==> src/rtl/bus_slave_pkg.sv <==
// Shared types for the request/response bus slave.
// FSM encoding, default widths and the request bundle.
package bus_slave_pkg;

    localparam int ADDR_W_DEF = 8;
    localparam int DATA_W_DEF = 32;

    typedef enum logic [1:0] {
        IDLE,
        WAIT,
        RESP
    } slv_state_t;

    typedef struct packed {
        logic                  write;
        logic [ADDR_W_DEF-1:0] addr;
        logic [DATA_W_DEF-1:0] wdata;
    } req_t;

endpackage

==> src/rtl/bus_slave_if.sv <==
// Request/response bus between master agent and slave.
// Master drives requests and rsp_ready; slave drives the rest.
interface bus_slave_if
    import bus_slave_pkg::*;
#(
    parameter int ADDR_W = ADDR_W_DEF,
    parameter int DATA_W = DATA_W_DEF
) ();

    logic              req_valid;
    logic              req_ready;
    logic              req_write;
    logic [ADDR_W-1:0] req_addr;
    logic [DATA_W-1:0] req_wdata;
    logic              rsp_valid;
    logic              rsp_ready;
    logic [DATA_W-1:0] rsp_rdata;
    logic              rsp_err;

    modport master (
        output req_valid, req_write, req_addr, req_wdata,
        output rsp_ready,
        input  req_ready, rsp_valid, rsp_rdata, rsp_err
    );

    modport slave (
        input  req_valid, req_write, req_addr, req_wdata,
        input  rsp_ready,
        output req_ready, rsp_valid, rsp_rdata, rsp_err
    );

endinterface

==> src/rtl/slv_regfile.sv <==
// NUM_REGS x DATA_W register array for the bus slave.
// One synchronous write port, one combinational read port.
module slv_regfile
    import bus_slave_pkg::*;
#(
    parameter int DATA_W   = DATA_W_DEF,
    parameter int NUM_REGS = 16,
    parameter int IW       = 4
) (
    input  logic              clk,
    input  logic              rst,
    input  logic              we,
    input  logic [IW-1:0]     waddr,
    input  logic [DATA_W-1:0] wdata,
    input  logic [IW-1:0]     raddr,
    output logic [DATA_W-1:0] rdata
);

    logic [DATA_W-1:0] mem [NUM_REGS];

    always_ff @(posedge clk) begin
        if (!rst) begin
            for (int i = 0; i < NUM_REGS; i++) begin
                mem[i] <= '0;
            end
        end else if (we) begin
            mem[waddr] <= wdata;
        end
    end

    assign rdata = mem[raddr];

endmodule

==> src/rtl/bus_slave_responder.sv <==
// Slave endpoint: register file behind a request/response bus
// with programmable wait states and out-of-range error responses.
module bus_slave_responder
    import bus_slave_pkg::*;
#(
    parameter int ADDR_W      = ADDR_W_DEF,
    parameter int DATA_W      = DATA_W_DEF,
    parameter int NUM_REGS    = 16,
    parameter int WAIT_CYCLES = 2
) (
    input  logic       clk,
    input  logic       rst,
    bus_slave_if.slave bus
);

    localparam int IW = (NUM_REGS > 1) ? $clog2(NUM_REGS) : 1;
    localparam logic [ADDR_W:0] LIMIT = (ADDR_W+1)'(NUM_REGS);

    typedef struct packed {
        logic              write;
        logic [ADDR_W-1:0] addr;
        logic [DATA_W-1:0] wdata;
    } cap_t;

    slv_state_t        state, state_n;
    logic [7:0]        cnt, cnt_n;
    cap_t              cap, cap_n, req_in, acc;
    logic              rdy_q, rdy_n;
    logic              vld_q, vld_n;
    logic              err_q, err_n;
    logic [DATA_W-1:0] rdata_q, rdata_n, rf_rdata;
    logic              accept, rsp_hs, in_range, access, we;

    assign req_in = {bus.req_write, bus.req_addr, bus.req_wdata};
    assign accept = (state == IDLE) && bus.req_valid && rdy_q;
    assign rsp_hs = (state == RESP) && vld_q && bus.rsp_ready;

    // Zero wait states: the access uses the live request at accept.
    assign acc      = (state == IDLE) ? req_in : cap;
    assign in_range = {1'b0, acc.addr} < LIMIT;
    assign access   = (accept && (WAIT_CYCLES == 0))
                    || ((state == WAIT) && (cnt == '0));
    assign we       = access && acc.write && in_range;

    slv_regfile #(
        .DATA_W   (DATA_W),
        .NUM_REGS (NUM_REGS),
        .IW       (IW)
    ) u_regfile (
        .clk   (clk),
        .rst   (rst),
        .we    (we),
        .waddr (acc.addr[IW-1:0]),
        .wdata (acc.wdata),
        .raddr (acc.addr[IW-1:0]),
        .rdata (rf_rdata)
    );

    always_comb begin
        state_n = state;
        cnt_n   = cnt;
        cap_n   = cap;
        rdy_n   = rdy_q;
        vld_n   = vld_q;
        rdata_n = rdata_q;
        err_n   = err_q;
        unique case (state)
            IDLE: begin
                rdy_n = 1'b1;
                if (accept) begin
                    cap_n = req_in;
                    rdy_n = 1'b0;
                    if (WAIT_CYCLES == 0) begin
                        state_n = RESP;
                    end else begin
                        state_n = WAIT;
                        cnt_n   = 8'(WAIT_CYCLES - 1);
                    end
                end
            end
            WAIT: begin
                rdy_n = 1'b0;
                if (cnt == '0) state_n = RESP;
                else           cnt_n   = cnt - 8'd1;
            end
            RESP: begin
                vld_n = 1'b1;
                if (rsp_hs) begin
                    state_n = IDLE;
                    vld_n   = 1'b0;
                    rdy_n   = 1'b1;
                    rdata_n = '0;
                    err_n   = 1'b0;
                end
            end
            default: state_n = IDLE;
        endcase
        // Read data is sampled before the same-edge write lands.
        if (access) begin
            err_n   = !in_range;
            rdata_n = (acc.write || !in_range) ? '0 : rf_rdata;
        end
    end

    always_ff @(posedge clk) begin
        if (!rst) begin
            state   <= IDLE;
            cnt     <= '0;
            cap     <= '0;
            rdy_q   <= 1'b0;
            vld_q   <= 1'b0;
            rdata_q <= '0;
            err_q   <= 1'b0;
        end else begin
            state   <= state_n;
            cnt     <= cnt_n;
            cap     <= cap_n;
            rdy_q   <= rdy_n;
            vld_q   <= vld_n;
            rdata_q <= rdata_n;
            err_q   <= err_n;
        end
    end

    assign bus.req_ready = rdy_q;
    assign bus.rsp_valid = vld_q;
    assign bus.rsp_rdata = rdata_q;
    assign bus.rsp_err   = err_q;

endmodule

==> src/flat_wrapper.sv <==
// flat-port wrapper written by rule: the top's interface ports become plain ports
module bus_slave_responder_flat import bus_slave_pkg::*;
#(
    parameter int ADDR_W      = ADDR_W_DEF,
    parameter int DATA_W      = DATA_W_DEF,
    parameter int NUM_REGS    = 16,
    parameter int WAIT_CYCLES = 2
)
  (clk, rst, bus_req_valid, bus_req_write, bus_req_addr, bus_req_wdata, bus_rsp_ready, bus_req_ready, bus_rsp_valid, bus_rsp_rdata, bus_rsp_err);
  bus_slave_if #(.ADDR_W(ADDR_W), .DATA_W(DATA_W)) bus_i ();
  input  logic clk;
  input  logic rst;
  input wire logic [$bits(bus_i.req_valid)-1:0] bus_req_valid;
  input wire logic [$bits(bus_i.req_write)-1:0] bus_req_write;
  input wire logic [$bits(bus_i.req_addr)-1:0] bus_req_addr;
  input wire logic [$bits(bus_i.req_wdata)-1:0] bus_req_wdata;
  input wire logic [$bits(bus_i.rsp_ready)-1:0] bus_rsp_ready;
  output wire logic [$bits(bus_i.req_ready)-1:0] bus_req_ready;
  output wire logic [$bits(bus_i.rsp_valid)-1:0] bus_rsp_valid;
  output wire logic [$bits(bus_i.rsp_rdata)-1:0] bus_rsp_rdata;
  output wire logic [$bits(bus_i.rsp_err)-1:0] bus_rsp_err;
  assign bus_i.req_valid = bus_req_valid;
  assign bus_i.req_write = bus_req_write;
  assign bus_i.req_addr = bus_req_addr;
  assign bus_i.req_wdata = bus_req_wdata;
  assign bus_i.rsp_ready = bus_rsp_ready;
  assign bus_req_ready = bus_i.req_ready;
  assign bus_rsp_valid = bus_i.rsp_valid;
  assign bus_rsp_rdata = bus_i.rsp_rdata;
  assign bus_rsp_err = bus_i.rsp_err;
  bus_slave_responder #(.ADDR_W(ADDR_W), .DATA_W(DATA_W), .NUM_REGS(NUM_REGS), .WAIT_CYCLES(WAIT_CYCLES)) u_core (.clk(clk), .rst(rst), .bus(bus_i));
endmodule
==> config.mk <==
export PLATFORM = asap7
export DESIGN_NAME = bus_slave_responder_flat
export DESIGN_NICKNAME = d
export VERILOG_FILES = /design/src/rtl/bus_slave_pkg.sv /design/src/rtl/bus_slave_if.sv /design/src/rtl/slv_regfile.sv /design/src/rtl/bus_slave_responder.sv /design/src/flat_wrapper.sv
export SDC_FILE = /design/constraint.sdc
export NUM_CORES = 1
export LEC_CHECK = 0
export BUFFER_PORTS_ARGS = -buffer_cell BUFx2_ASAP7_75t_R
export CAP_MARGIN = 15
export CORE_AREA = 1.5 1.5 28 28.2
export CORNER = BC
export CTS_BUF_LIST = BUFx4_ASAP7_75t_R
export CTS_CLUSTER_SIZE = 24
export DETAILED_ROUTE_END_ITERATION = 16
export DIE_AREA = 0 0 29.5 29.7
export PLACE_DENSITY = 0.79
export SETUP_SLACK_MARGIN = 30.0
export SLEW_MARGIN = 15
export SYNTH_ARGS = -nofsm -noshare
export SYNTH_HDL_FRONTEND = slang
export SYNTH_HIERARCHICAL = 1
export SYNTH_MINIMUM_KEEP_SIZE = 0
export SYNTH_SLANG_ARGS = --single-unit
export TNS_END_PERCENT = 30
==> constraint.sdc <==
# times in ps, capacitances in fF
create_clock -name clk -period 430 [get_ports clk]
set_clock_uncertainty 20 [all_clocks]
set_input_delay 64.5 -clock clk [delete_from_list [all_inputs] [get_ports clk]]
set_output_delay 64.5 -clock clk [all_outputs]
set_load 2 [all_outputs]
* Word level (Yosys, flattened, before mapping)
Memory sizes are Yosys's and may differ from the RTL's. Index checks and enable logic that the tools add are counted.
Storage, ports and cells: register bits 86, memory bits (writable) 512, bits of input ports 45, output and inout bits 35, logic and storage cells 65, memories kept 1
Memory list:
- u_core.u_regfile.mem | words 16, bits a word 32, read ports 1, clocked after memory_dff 0, write ports 16, line slv_regfile.sv:19 | logic [DATA_W-1:0] mem [NUM_REGS];
Operators by class: add/subtract/negate cells 1, magnitude comparators 1, equal/unequal tests 6, mux-type cells 26, reductions and logical operators 21
Operators with widths (number):
- 32-bit two-way mux | 5
- 41-bit two-way mux | 1
- 32-bit OR reduction | 1
- 8-bit two-way mux | 2
- 8-bit case mux with 2 select lines | 1
- 1-bit two-way mux | 11
- 8-bit zero test | 1
- 8-bit by 5-bit < comparator with 1-bit output, second input constant | 1
- 8-bit by 1-bit subtractor with 8-bit output, second input constant | 1
- 1-bit logical AND | 7
- 2-bit two-way mux | 3
- 2-bit case mux with 3 select lines | 1
- 2-bit AND reduction | 3
- 3-bit AND reduction | 2
- 2-bit nonzero test | 3
- 4-bit two-way mux | 1
- 2-bit by 1-bit != test with 1-bit output, second input constant | 2
- 2-bit != test, second input constant | 2
- 1-bit case mux with 3 select lines | 1
- 3-bit nonzero test | 1
- 2-bit by 1-bit equality test with 1-bit output, second input constant | 1
- 2-bit equality test, second input constant | 1
- 2-bit zero test | 1
- 1-bit zero test | 1
- 1-bit logical OR | 1

* Depth between registers and ports, before layout
Gate-level depths: netlist (run 1).
word-level depth 9, gate-level depth with buffers 14

* By module
The synthesis (run 1) kept the hierarchy.
Modules (own cells, without submodules):
- slv_regfile | instances 1, cells an instance 2993, area each 354.192 um^2
- bus_slave_responder | instances 1, cells an instance 488, area each 62.388 um^2

* Worst setup path before layout (run 1)
Ideal clock, no wire load.
path kind register to register, start register u_core.cnt[0], end memory u_core/u_regfile/mem[8][10] (netlist name), library setup time 15.2 ps, arrival 298.4 ps, required time 394.8 ps, path slack 96.4 ps, cell stages (with the launch flop) 11, path buffers 3, cell sequence DFFHQNx1 -> AND5x2 -> AND5x2 -> BUFx4f -> BUFx6f -> AND3x1 -> NAND2x1 -> OR3x2 -> NOR3x1 -> BUFx2 -> AO21x1
RTL lines:
- start, declared | line bus_slave_responder.sv:26 | logic [7:0] cnt, cnt_n;
- start signal, assigned | line bus_slave_responder.sv:116 | cnt <= cnt_n;
- end, declared | line slv_regfile.sv:19

==> results of run 1 <==
[kinds of logic (layout without fill, tap and decap cells)]
logic type / Yosys count / in the layout / share of synthesized area [%]
AOI/OAI and AO/OA: 961 / 961 / 23.65
DFF: 598 / 598 / 41.86
buffers and inverters: 895 / 986 / 12.38
and+or+nand+nor: 1027 / 1028 / 22.11
[worst max-delay path by stage]
stage	from	end	slack (ps)	cells after the start
6_report	u_core/state[1]$_SDFFE_PN0P_	u_core/bus.rsp_rdata[14]$_SDFFE_PN0P_	25	10
5_1_grt	u_core/state[1]$_SDFFE_PN0P_	u_core/bus.rsp_rdata[14]$_SDFFE_PN0P_	33	11
4_1_cts	u_core/state[1]$_SDFFE_PN0P_	u_core/u_regfile/mem[1][6]$_SDFFCE_PN0P_	45	9
3_5_place_dp	u_core/state[1]$_SDFFE_PN0P_	u_core/u_regfile/mem[1][6]$_SDFFCE_PN0P_	43	9
3_3_place_gp	u_core/state[1]$_SDFFE_PN0P_	u_core/u_regfile/mem[1][6]$_SDFFCE_PN0P_	51	9
2_1_floorplan	u_core/cnt[0]$_SDFFE_PN0P_	u_core/u_regfile/mem[8][10]$_SDFFCE_PN0P_	96	10
[worst max-delay path: cells and delay by family, from the launching register on]
kind,cells,cell delay (ps)
AND/OR/NAND/NOR,4,74
AO/OA/AOI/OAI,4,122
buffers and inverters,2,52
flip-flops,1,66
[cell type report]
type / count / area, µm²
clock buffers: 145 / 14.80
clock inverters: 30 / 1.793
fillers: 3475 / 265.8
inverters: 567 / 24.83
multi-input cells: 1989 / 190.7
flip-flops and latches: 598 / 174.4
well taps: 246 / 7.173
repair buffers: 244 / 20.67
[per-stage QoR]
stage	std cells	utilization (%)
floorplan	3481	-
global placement	3553	58.72
detailed placement	3553	58.72
CTS	3812	61.97
global route	3819	62.04
finish	3819	62.04
[sequential cells by signal (all words and copies together), names as in the netlist]
| name | count |
|---|---|
| u_core/bus.rsp_err | 1 |
| u_core/state | 2 |
| u_core/cap | 41 |
| u_core/bus.rsp_rdata | 32 |
| u_core/bus.req_ready | 1 |
| u_core/u_regfile/mem | 512 |
| u_core/cnt | 8 |
| u_core/bus.rsp_valid | 1 |
[metal layers]
layer / up-vias / track usage (%) / part of all wire [%]
M3: 3324 / 27.77 / 47
M7: - / 0 / 0
M1: 11791 / - / -
M4: 374 / 4.106 / 17
M5: 10 / 3.513 / 3.4
M2: 17032 / 33.10 / 32
M6: 0 / 0 / 0.028
[repair_timing]
item,CTS,global route
hold buffers,84,6
setup endpoints to repair,0,44
endpoints found under the hold margin,42,6
[placed cells by master (no fill, tap or decap), drive strengths merged, types with 3 or more instances in the layout]
master / Yosys / final
BUF: 328 / 389
OAI22: 3 / 3
AO21: 514 / 514
OR3: 8 / 8
AND5: 3 / 3
OR5: 5 / 5
OA211: 301 / 301
NAND2: 375 / 376
AND3: 529 / 529
NOR3: 4 / 4
DFFHQN: 598 / 598
AO32: 4 / 4
OAI21: 34 / 34
OA21: 40 / 40
OA33: 64 / 64
OR4: 43 / 43
NOR2: 7 / 7
AND4: 7 / 7
INV: 567 / 597
AND2: 40 / 40
OR2: 4 / 4
[power by group through the flow]
stage | clock network, mW | registers (mW) | logic (mW)
2_1_floorplan | 0 | 2.20 | 0.605
3_3_place_gp | 0 | 2.20 | 0.656
3_5_place_dp | 0 | 2.20 | 0.660
4_1_cts | 1.60 | 2.13 | 0.679
5_1_grt | 1.67 | 2.13 | 0.720
6_report | 1.61 | 2.13 | 0.708
==> flow_metrics.py, run 1 <==
metrics = {
    "drt": {
        "totalWireLength_um": 10720,
        "detail_route.drc_violations": 0,
        "route.m3.wl_um": 5087,
        "ant_nets": 0,
        "dr.pass1.iters": 4,
        "m4_wirelength_um": 1820,
        "routedWlPerCell_um": 2.806,
        "wl_m2_um": 3443,
        "vias": 32531,
        "detail_route.vias_per_cell": 8.518,
        "detailedRoute.firstIterationViolations": 1387,
    },
    "synthesis": {
        "yosysWarningCount": 34,
        "synth-seq-area-share_pct": 41.86,
        "synthesis.instances": 3481,
        "share_of_yosys_cell_area_claimed_by_the_top_area_cell_type_pct": 41.86,
        "netlist.top_cell.by_area": "DFFHQNx1",
        "synth_most_common_cell": "DFFHQNx1",
        "synthesis.nets": 3526,
        "post_synth_instance_area_um2": 416.6,
        "post_synth_main_area_contributors": "DFFHQNx1 (42%), AND3x1 (11%), AO21x1 (11%), OA211x2 (8.4%), NAND2x1 (7.9%)",
        "synth_seq_cells": 598,
        "netlist_top_cells_count": "DFFHQNx1 (598), INVx1 (566), AND3x1 (525), AO21x1 (514), NAND2x1 (374)",
        "async_reset_ff_share_pct": 0,
        "mean_cell_area_of_the_mapped_netlist_um2": 0.1197,
        "synthFlopType": "DFFHQNx1",
        "synth_cell_type_count": 36,
    },
    "clock_network": {
        "cts_repair_resize_count": 0,
        "cts-root-to-sink-buffers": 3,
        "cts-htree-levels": 3,
        "root_cell_of_the_clock_tree": "BUFx4",
        "clkLatencyLatePin_ps": 84,
        "clock_sink_count": 598,
        "cts_post_setup_buffers_inserted": 0,
        "tritoncts": "done",
        "numCtsBuffers": 100,
        "clkSlewWorstSetupHoldPaths_ps": 14,
    },
    "final_layout": {
        "syn2layout_area_growth_pct": 4.273,
        "num_antenna_cells": 0,
        "final_design_area_no_fill_um2": 434.4,
        "fraction_of_final_layout_cells_sized_beyond_drive_strength_1_pct": 24.69,
        "design.final.nets": 3545,
    },
    "critical_path": {
        "r2r_cells": 10,
        "critical_path.cell_chain": "NAND2x2, NAND2x1, OA21x2, BUFx6f, BUFx24, OA211x2, OA33x2, AND2x2, NAND2x1, OAI21x1",
        "critical_path_peak_fanout": 99,
        "path_class": "reg -> reg",
        "timing.critical_path.slowest_cell_delay_ps": 66,
        "rr_endpoint": "u_core/bus.rsp_rdata[14]$_SDFFE_PN0P_",
        "timing.critical_path.required_ps": 487,
        "setup.reg_to_reg.worst_slack_ps": 25,
        "cp_common_cell": "NAND2x1",
        "critical_path.endpoint_type": "flip-flop",
        "worst_r2r_startpoint": "u_core/state[1]$_SDFFE_PN0P_",
        "crit_arrival_ps": 462,
        "crit_slowest_cell": "DFFHQNx1",
        "sort_of_element_at_the_start_of_the_critical_path": "flip-flop",
    },
    "pwr": {
        "comb_power_share_pct": 15.9,
        "internal_power_mw": 3.235,
        "p_seq_share_pct": 47.9,
        "switching_part_of_the_total_power_pct": 27.27,
        "vdd.ir_drop.worst_v": 0.003156,
        "powerDensity_mw_per_mm2": 10240,
        "power_frac_clock_pct": 36.1,
        "total_leakage_power_nw": 301.6,
        "netSwitchingPower_mw": 1.213,
        "design_power_total_mw": 4.448,
    },
    "sta": {
        "fin_tns_setup_ps": 0,
        "whs_ps": 6.687,
        "final_cycle_utilization_of_the_critical_path_pct": 94.27,
        "worst_pin_slew_ps": 236.3,
        "timing_max_transition_violations_final": 0,
        "fmax_ghz": 2.467,
        "final_hold_viol_count": 0,
        "post_route_worst_setup_slack_ps": 24.66,
        "period_needed_ps": 405.3,
        "grt_setup_unrepaired": "no",
        "setup_viol_count_final": 0,
        "timing.slew.headroom_pct": 26.15,
    },
    "global_routing": {
        "maximum_number_of_pins_on_one_net_before_global_route_repair": 122,
        "global_route.usage.total_pct": 14.00,
        "grt_pass1_vias": 28487,
        "global_route_wire_length_before_repair_um": 15710,
        "grt-ovfl-total": 0,
    },
    "die": {
        "die_w_um": 29.50,
        "dieArea_um2": 876.2,
        "top_level_ports": 80,
        "core_area_um2": 700.1,
        "floorplan.die.height_um": 29.70,
        "placementRows": 98,
        "floorplan.initialDensity_pct": 59.50,
    },
    "place": {
        "portBuffers": 79,
        "placed_cell_area_um2": 411.1,
        "gpl.final_weighted_congestion": 0.5784,
        "place.detailed.hpwl_um": 6130,
        "place_ws_ps": 43.33,
    },
    "min_path": {
        "min_path_cells": 4,
        "worstHoldPathType": "in -> reg",
        "min_to": "u_core/cap[25]$_SDFFE_PN0P_",
        "holdCritStartpoint": "bus_req_wdata[25]",
    },
    "flow_run": {
        "drv.max_cap_violation_count": 0,
    },
    "status": {
        "result_of_the_run": "finished clean",
    },
}
(Power assumes the default switching activity.)
==> inputs of run 2 (changes only) <==
CORE_AREA = 1.5 1.5 33.1 23.9   (was 1.5 1.5 28 28.2)
DIE_AREA = 0 0 34.6 25.4   (was 0 0 29.5 29.7)
SLEW_MARGIN = not set   (was 15)
==> run 2 against run 1 <==
Net effect: power decreased by 1.4%; via count decreased by 0.70%; core utilization shrank 0.075 points; sequential cell count is the same; clock-buffer cell count is 4 lower; setup slack lost 18 ps; clock power is 4% lower; critical path depth is 1 lower; combinational power is 1% lower; non-clock buffer count up 8.
==> flow_metrics.py, run 2 (synthesis results as in run 1) <==
metrics = {
    "status": {
        "result_of_the_run": "finished clean",
    },
    "drt": {
        "ant_nets": 0,
        "detail_route.drc_violations": 0,
        "dr.pass1.iters": 6,
        "totalWireLength_um": 10630,
        "vias": 32302,
        "routedWlPerCell_um": 2.819,
        "detail_route.vias_per_cell": 8.568,
        "detailedRoute.firstIterationViolations": 1358,
    },
    "sta": {
        "fmax_ghz": 2.360,
        "timing_max_transition_violations_final": 0,
        "worst_pin_slew_ps": 285.6,
        "fin_tns_setup_ps": 0,
        "grt_setup_unrepaired": "no",
        "post_route_worst_setup_slack_ps": 6.196,
        "final_hold_viol_count": 0,
        "setup_viol_count_final": 0,
        "final_cycle_utilization_of_the_critical_path_pct": 98.56,
        "period_needed_ps": 423.8,
        "timing.slew.headroom_pct": 10.76,
    },
    "critical_path": {
        "sort_of_element_at_the_start_of_the_critical_path": "flip-flop",
        "crit_arrival_ps": 482,
        "worst_r2r_startpoint": "u_core/state[1]$_SDFFE_PN0P_",
        "timing.critical_path.required_ps": 488,
        "r2r_cells": 9,
        "critical_path_peak_fanout": 95,
        "critical_path.endpoint_type": "flip-flop",
        "rr_endpoint": "u_core/bus.rsp_rdata[26]$_SDFFE_PN0P_",
        "setup.reg_to_reg.worst_slack_ps": 6,
        "path_class": "reg -> reg",
    },
    "die": {
        "top_level_ports": 80,
        "floorplan.initialDensity_pct": 59.66,
        "dieArea_um2": 878.8,
        "floorplan.die.height_um": 25.40,
        "core_area_um2": 698.2,
        "placementRows": 82,
        "die_w_um": 34.60,
    },
    "final_layout": {
        "num_antenna_cells": 0,
        "final_design_area_no_fill_um2": 432.7,
        "final_cell_mix": "DFFHQNx1 (598), INVx1 (565), AND3x1 (525)",
        "fraction_of_final_layout_cells_sized_beyond_drive_strength_1_pct": 24.52,
        "layout.cells.most_common": "DFFHQNx1",
        "syn2layout_area_growth_pct": 3.860,
        "top_register": "u_core/u_regfile/mem",
        "design.final.nets": 3546,
        "flip_flop_count_of_the_largest_register_all_copies_and_words_added": 512,
    },
    "clock_network": {
        "clkLatencyLatePin_ps": 82,
        "numCtsBuffers": 94,
        "tritoncts": "done",
        "cts-htree-levels": 3,
        "clkSlewWorstSetupHoldPaths_ps": 14,
        "cts-root-to-sink-buffers": 3,
        "clock_sink_count": 598,
        "root_cell_of_the_clock_tree": "BUFx4",
    },
    "pwr": {
        "internal_power_mw": 3.200,
        "powerDensity_mw_per_mm2": 10140,
        "netSwitchingPower_mw": 1.184,
        "p_seq_share_pct": 48.6,
        "comb_power_share_pct": 15.9,
        "switching_part_of_the_total_power_pct": 27.01,
        "power_frac_clock_pct": 35.5,
        "vdd.ir_drop.worst_v": 0.003813,
        "total_leakage_power_nw": 301.8,
    },
    "global_routing": {
        "grt_pass1_vias": 28420,
        "grt-ovfl-total": 0,
        "global_route_wire_length_before_repair_um": 15680,
        "global_route.usage.total_pct": 13.96,
        "maximum_number_of_pins_on_one_net_before_global_route_repair": 159,
    },
    "place": {
        "place_ws_ps": 66.89,
        "placed_cell_area_um2": 410.5,
        "portBuffers": 79,
        "gpl.final_weighted_congestion": 0.5948,
        "place.detailed.hpwl_um": 6187,
    },
    "min_path": {
        "min_path_cells": 4,
        "min_to": "u_core/cap[37]$_SDFFE_PN0P_",
        "holdCritStartpoint": "bus_req_addr[5]",
        "worstHoldPathType": "in -> reg",
    },
    "flow_run": {
        "drv.max_cap_violation_count": 0,
    },
}
run 2: changes by cell type in the layout (fill, tap and decap cells not counted), sizes merged:
cell	previous run	this run
NAND2	376	375
BUF	389	393
INV	597	585
run 2: metrics by stage:
stage / cells / hold slack (ps) / util (%) / power (mW)
4_1_cts: 3765 / 0.7333 / 61.87 / 4.348
3_3_place_gp: 3523 / 22.91 / 58.79 / 2.851
6_report: 3770 / 7.666 / 61.97 / 4.385
5_1_grt: 3770 / 0.6537 / 61.97 / 4.466
2_1_floorplan: 3481 / 21.93 / - / 2.806
3_5_place_dp: 3523 / 22.90 / 58.79 / 2.856
run 2: per-layer routing:
layer	GRT usage [%]	up-vias	wire length (µm)
M3	26.63	3401	4830
M5	2.547	6	260
M2	34.25	16822	3434
M7	0	-	0
M1	-	11782	-
M6	0	0	7
M4	4.907	291	2094
run 2: how the worst max path moves through the flow:
stage,startpoint,to,slack [ps],cells past startpoint
2_1_floorplan,u_core/cnt[0]$_SDFFE_PN0P_,u_core/u_regfile/mem[8][10]$_SDFFCE_PN0P_,96,10
3_3_place_gp,bus_req_addr[6],u_core/u_regfile/mem[4][19]$_SDFFCE_PN0P_,69,10
3_5_place_dp,u_core/state[1]$_SDFFE_PN0P_,u_core/bus.rsp_rdata[6]$_SDFFE_PN0P_,67,9
4_1_cts,u_core/state[1]$_SDFFE_PN0P_,u_core/bus.rsp_rdata[9]$_SDFFE_PN0P_,70,9
5_1_grt,u_core/state[1]$_SDFFE_PN0P_,u_core/bus.rsp_rdata[24]$_SDFFE_PN0P_,31,9
6_report,u_core/state[1]$_SDFFE_PN0P_,u_core/bus.rsp_rdata[26]$_SDFFE_PN0P_,6,9
run 2: power groups by stage:
stage,Sequential [mW],Clock (mW),Combinational (mW)
after floorplan,2.20,0,0.605
after global placement,2.20,0,0.650
after detailed placement,2.20,0,0.654
after CTS,2.13,1.54,0.672
after global routing,2.13,1.62,0.713
final,2.13,1.55,0.699
run 2: worst max-delay path, cell delays in order, from the launching register on:
cell and delay [ps]:
DFFHQNx1 60, NAND2x2 35, NAND2x1 10, OA21x2 32, BUFx6f 32, OA211x2 64
OA33x2 31, AND2x2 18, NAND2x1 10, OAI21x1 9
run 2: area by class of cell:
class,instances,area [µm²]
fill,3392,265.5
multi-input combinational,1988,190.6
sequential,598,174.4
inverter,567,24.83
timing repair buffer,252,21.36
clock buffer,141,14.39
tap,206,6.007
clock inverter,18,1.050
run 2: timing repair:
action | 4_1_cts | 5_1_grt
hold endpoints to repair | 42 | 0
setup buffers | 0 | 4
hold buffers | 83 | 0
endpoints found under the setup margin | 0 | 5
gates resized for setup | 0 | 0
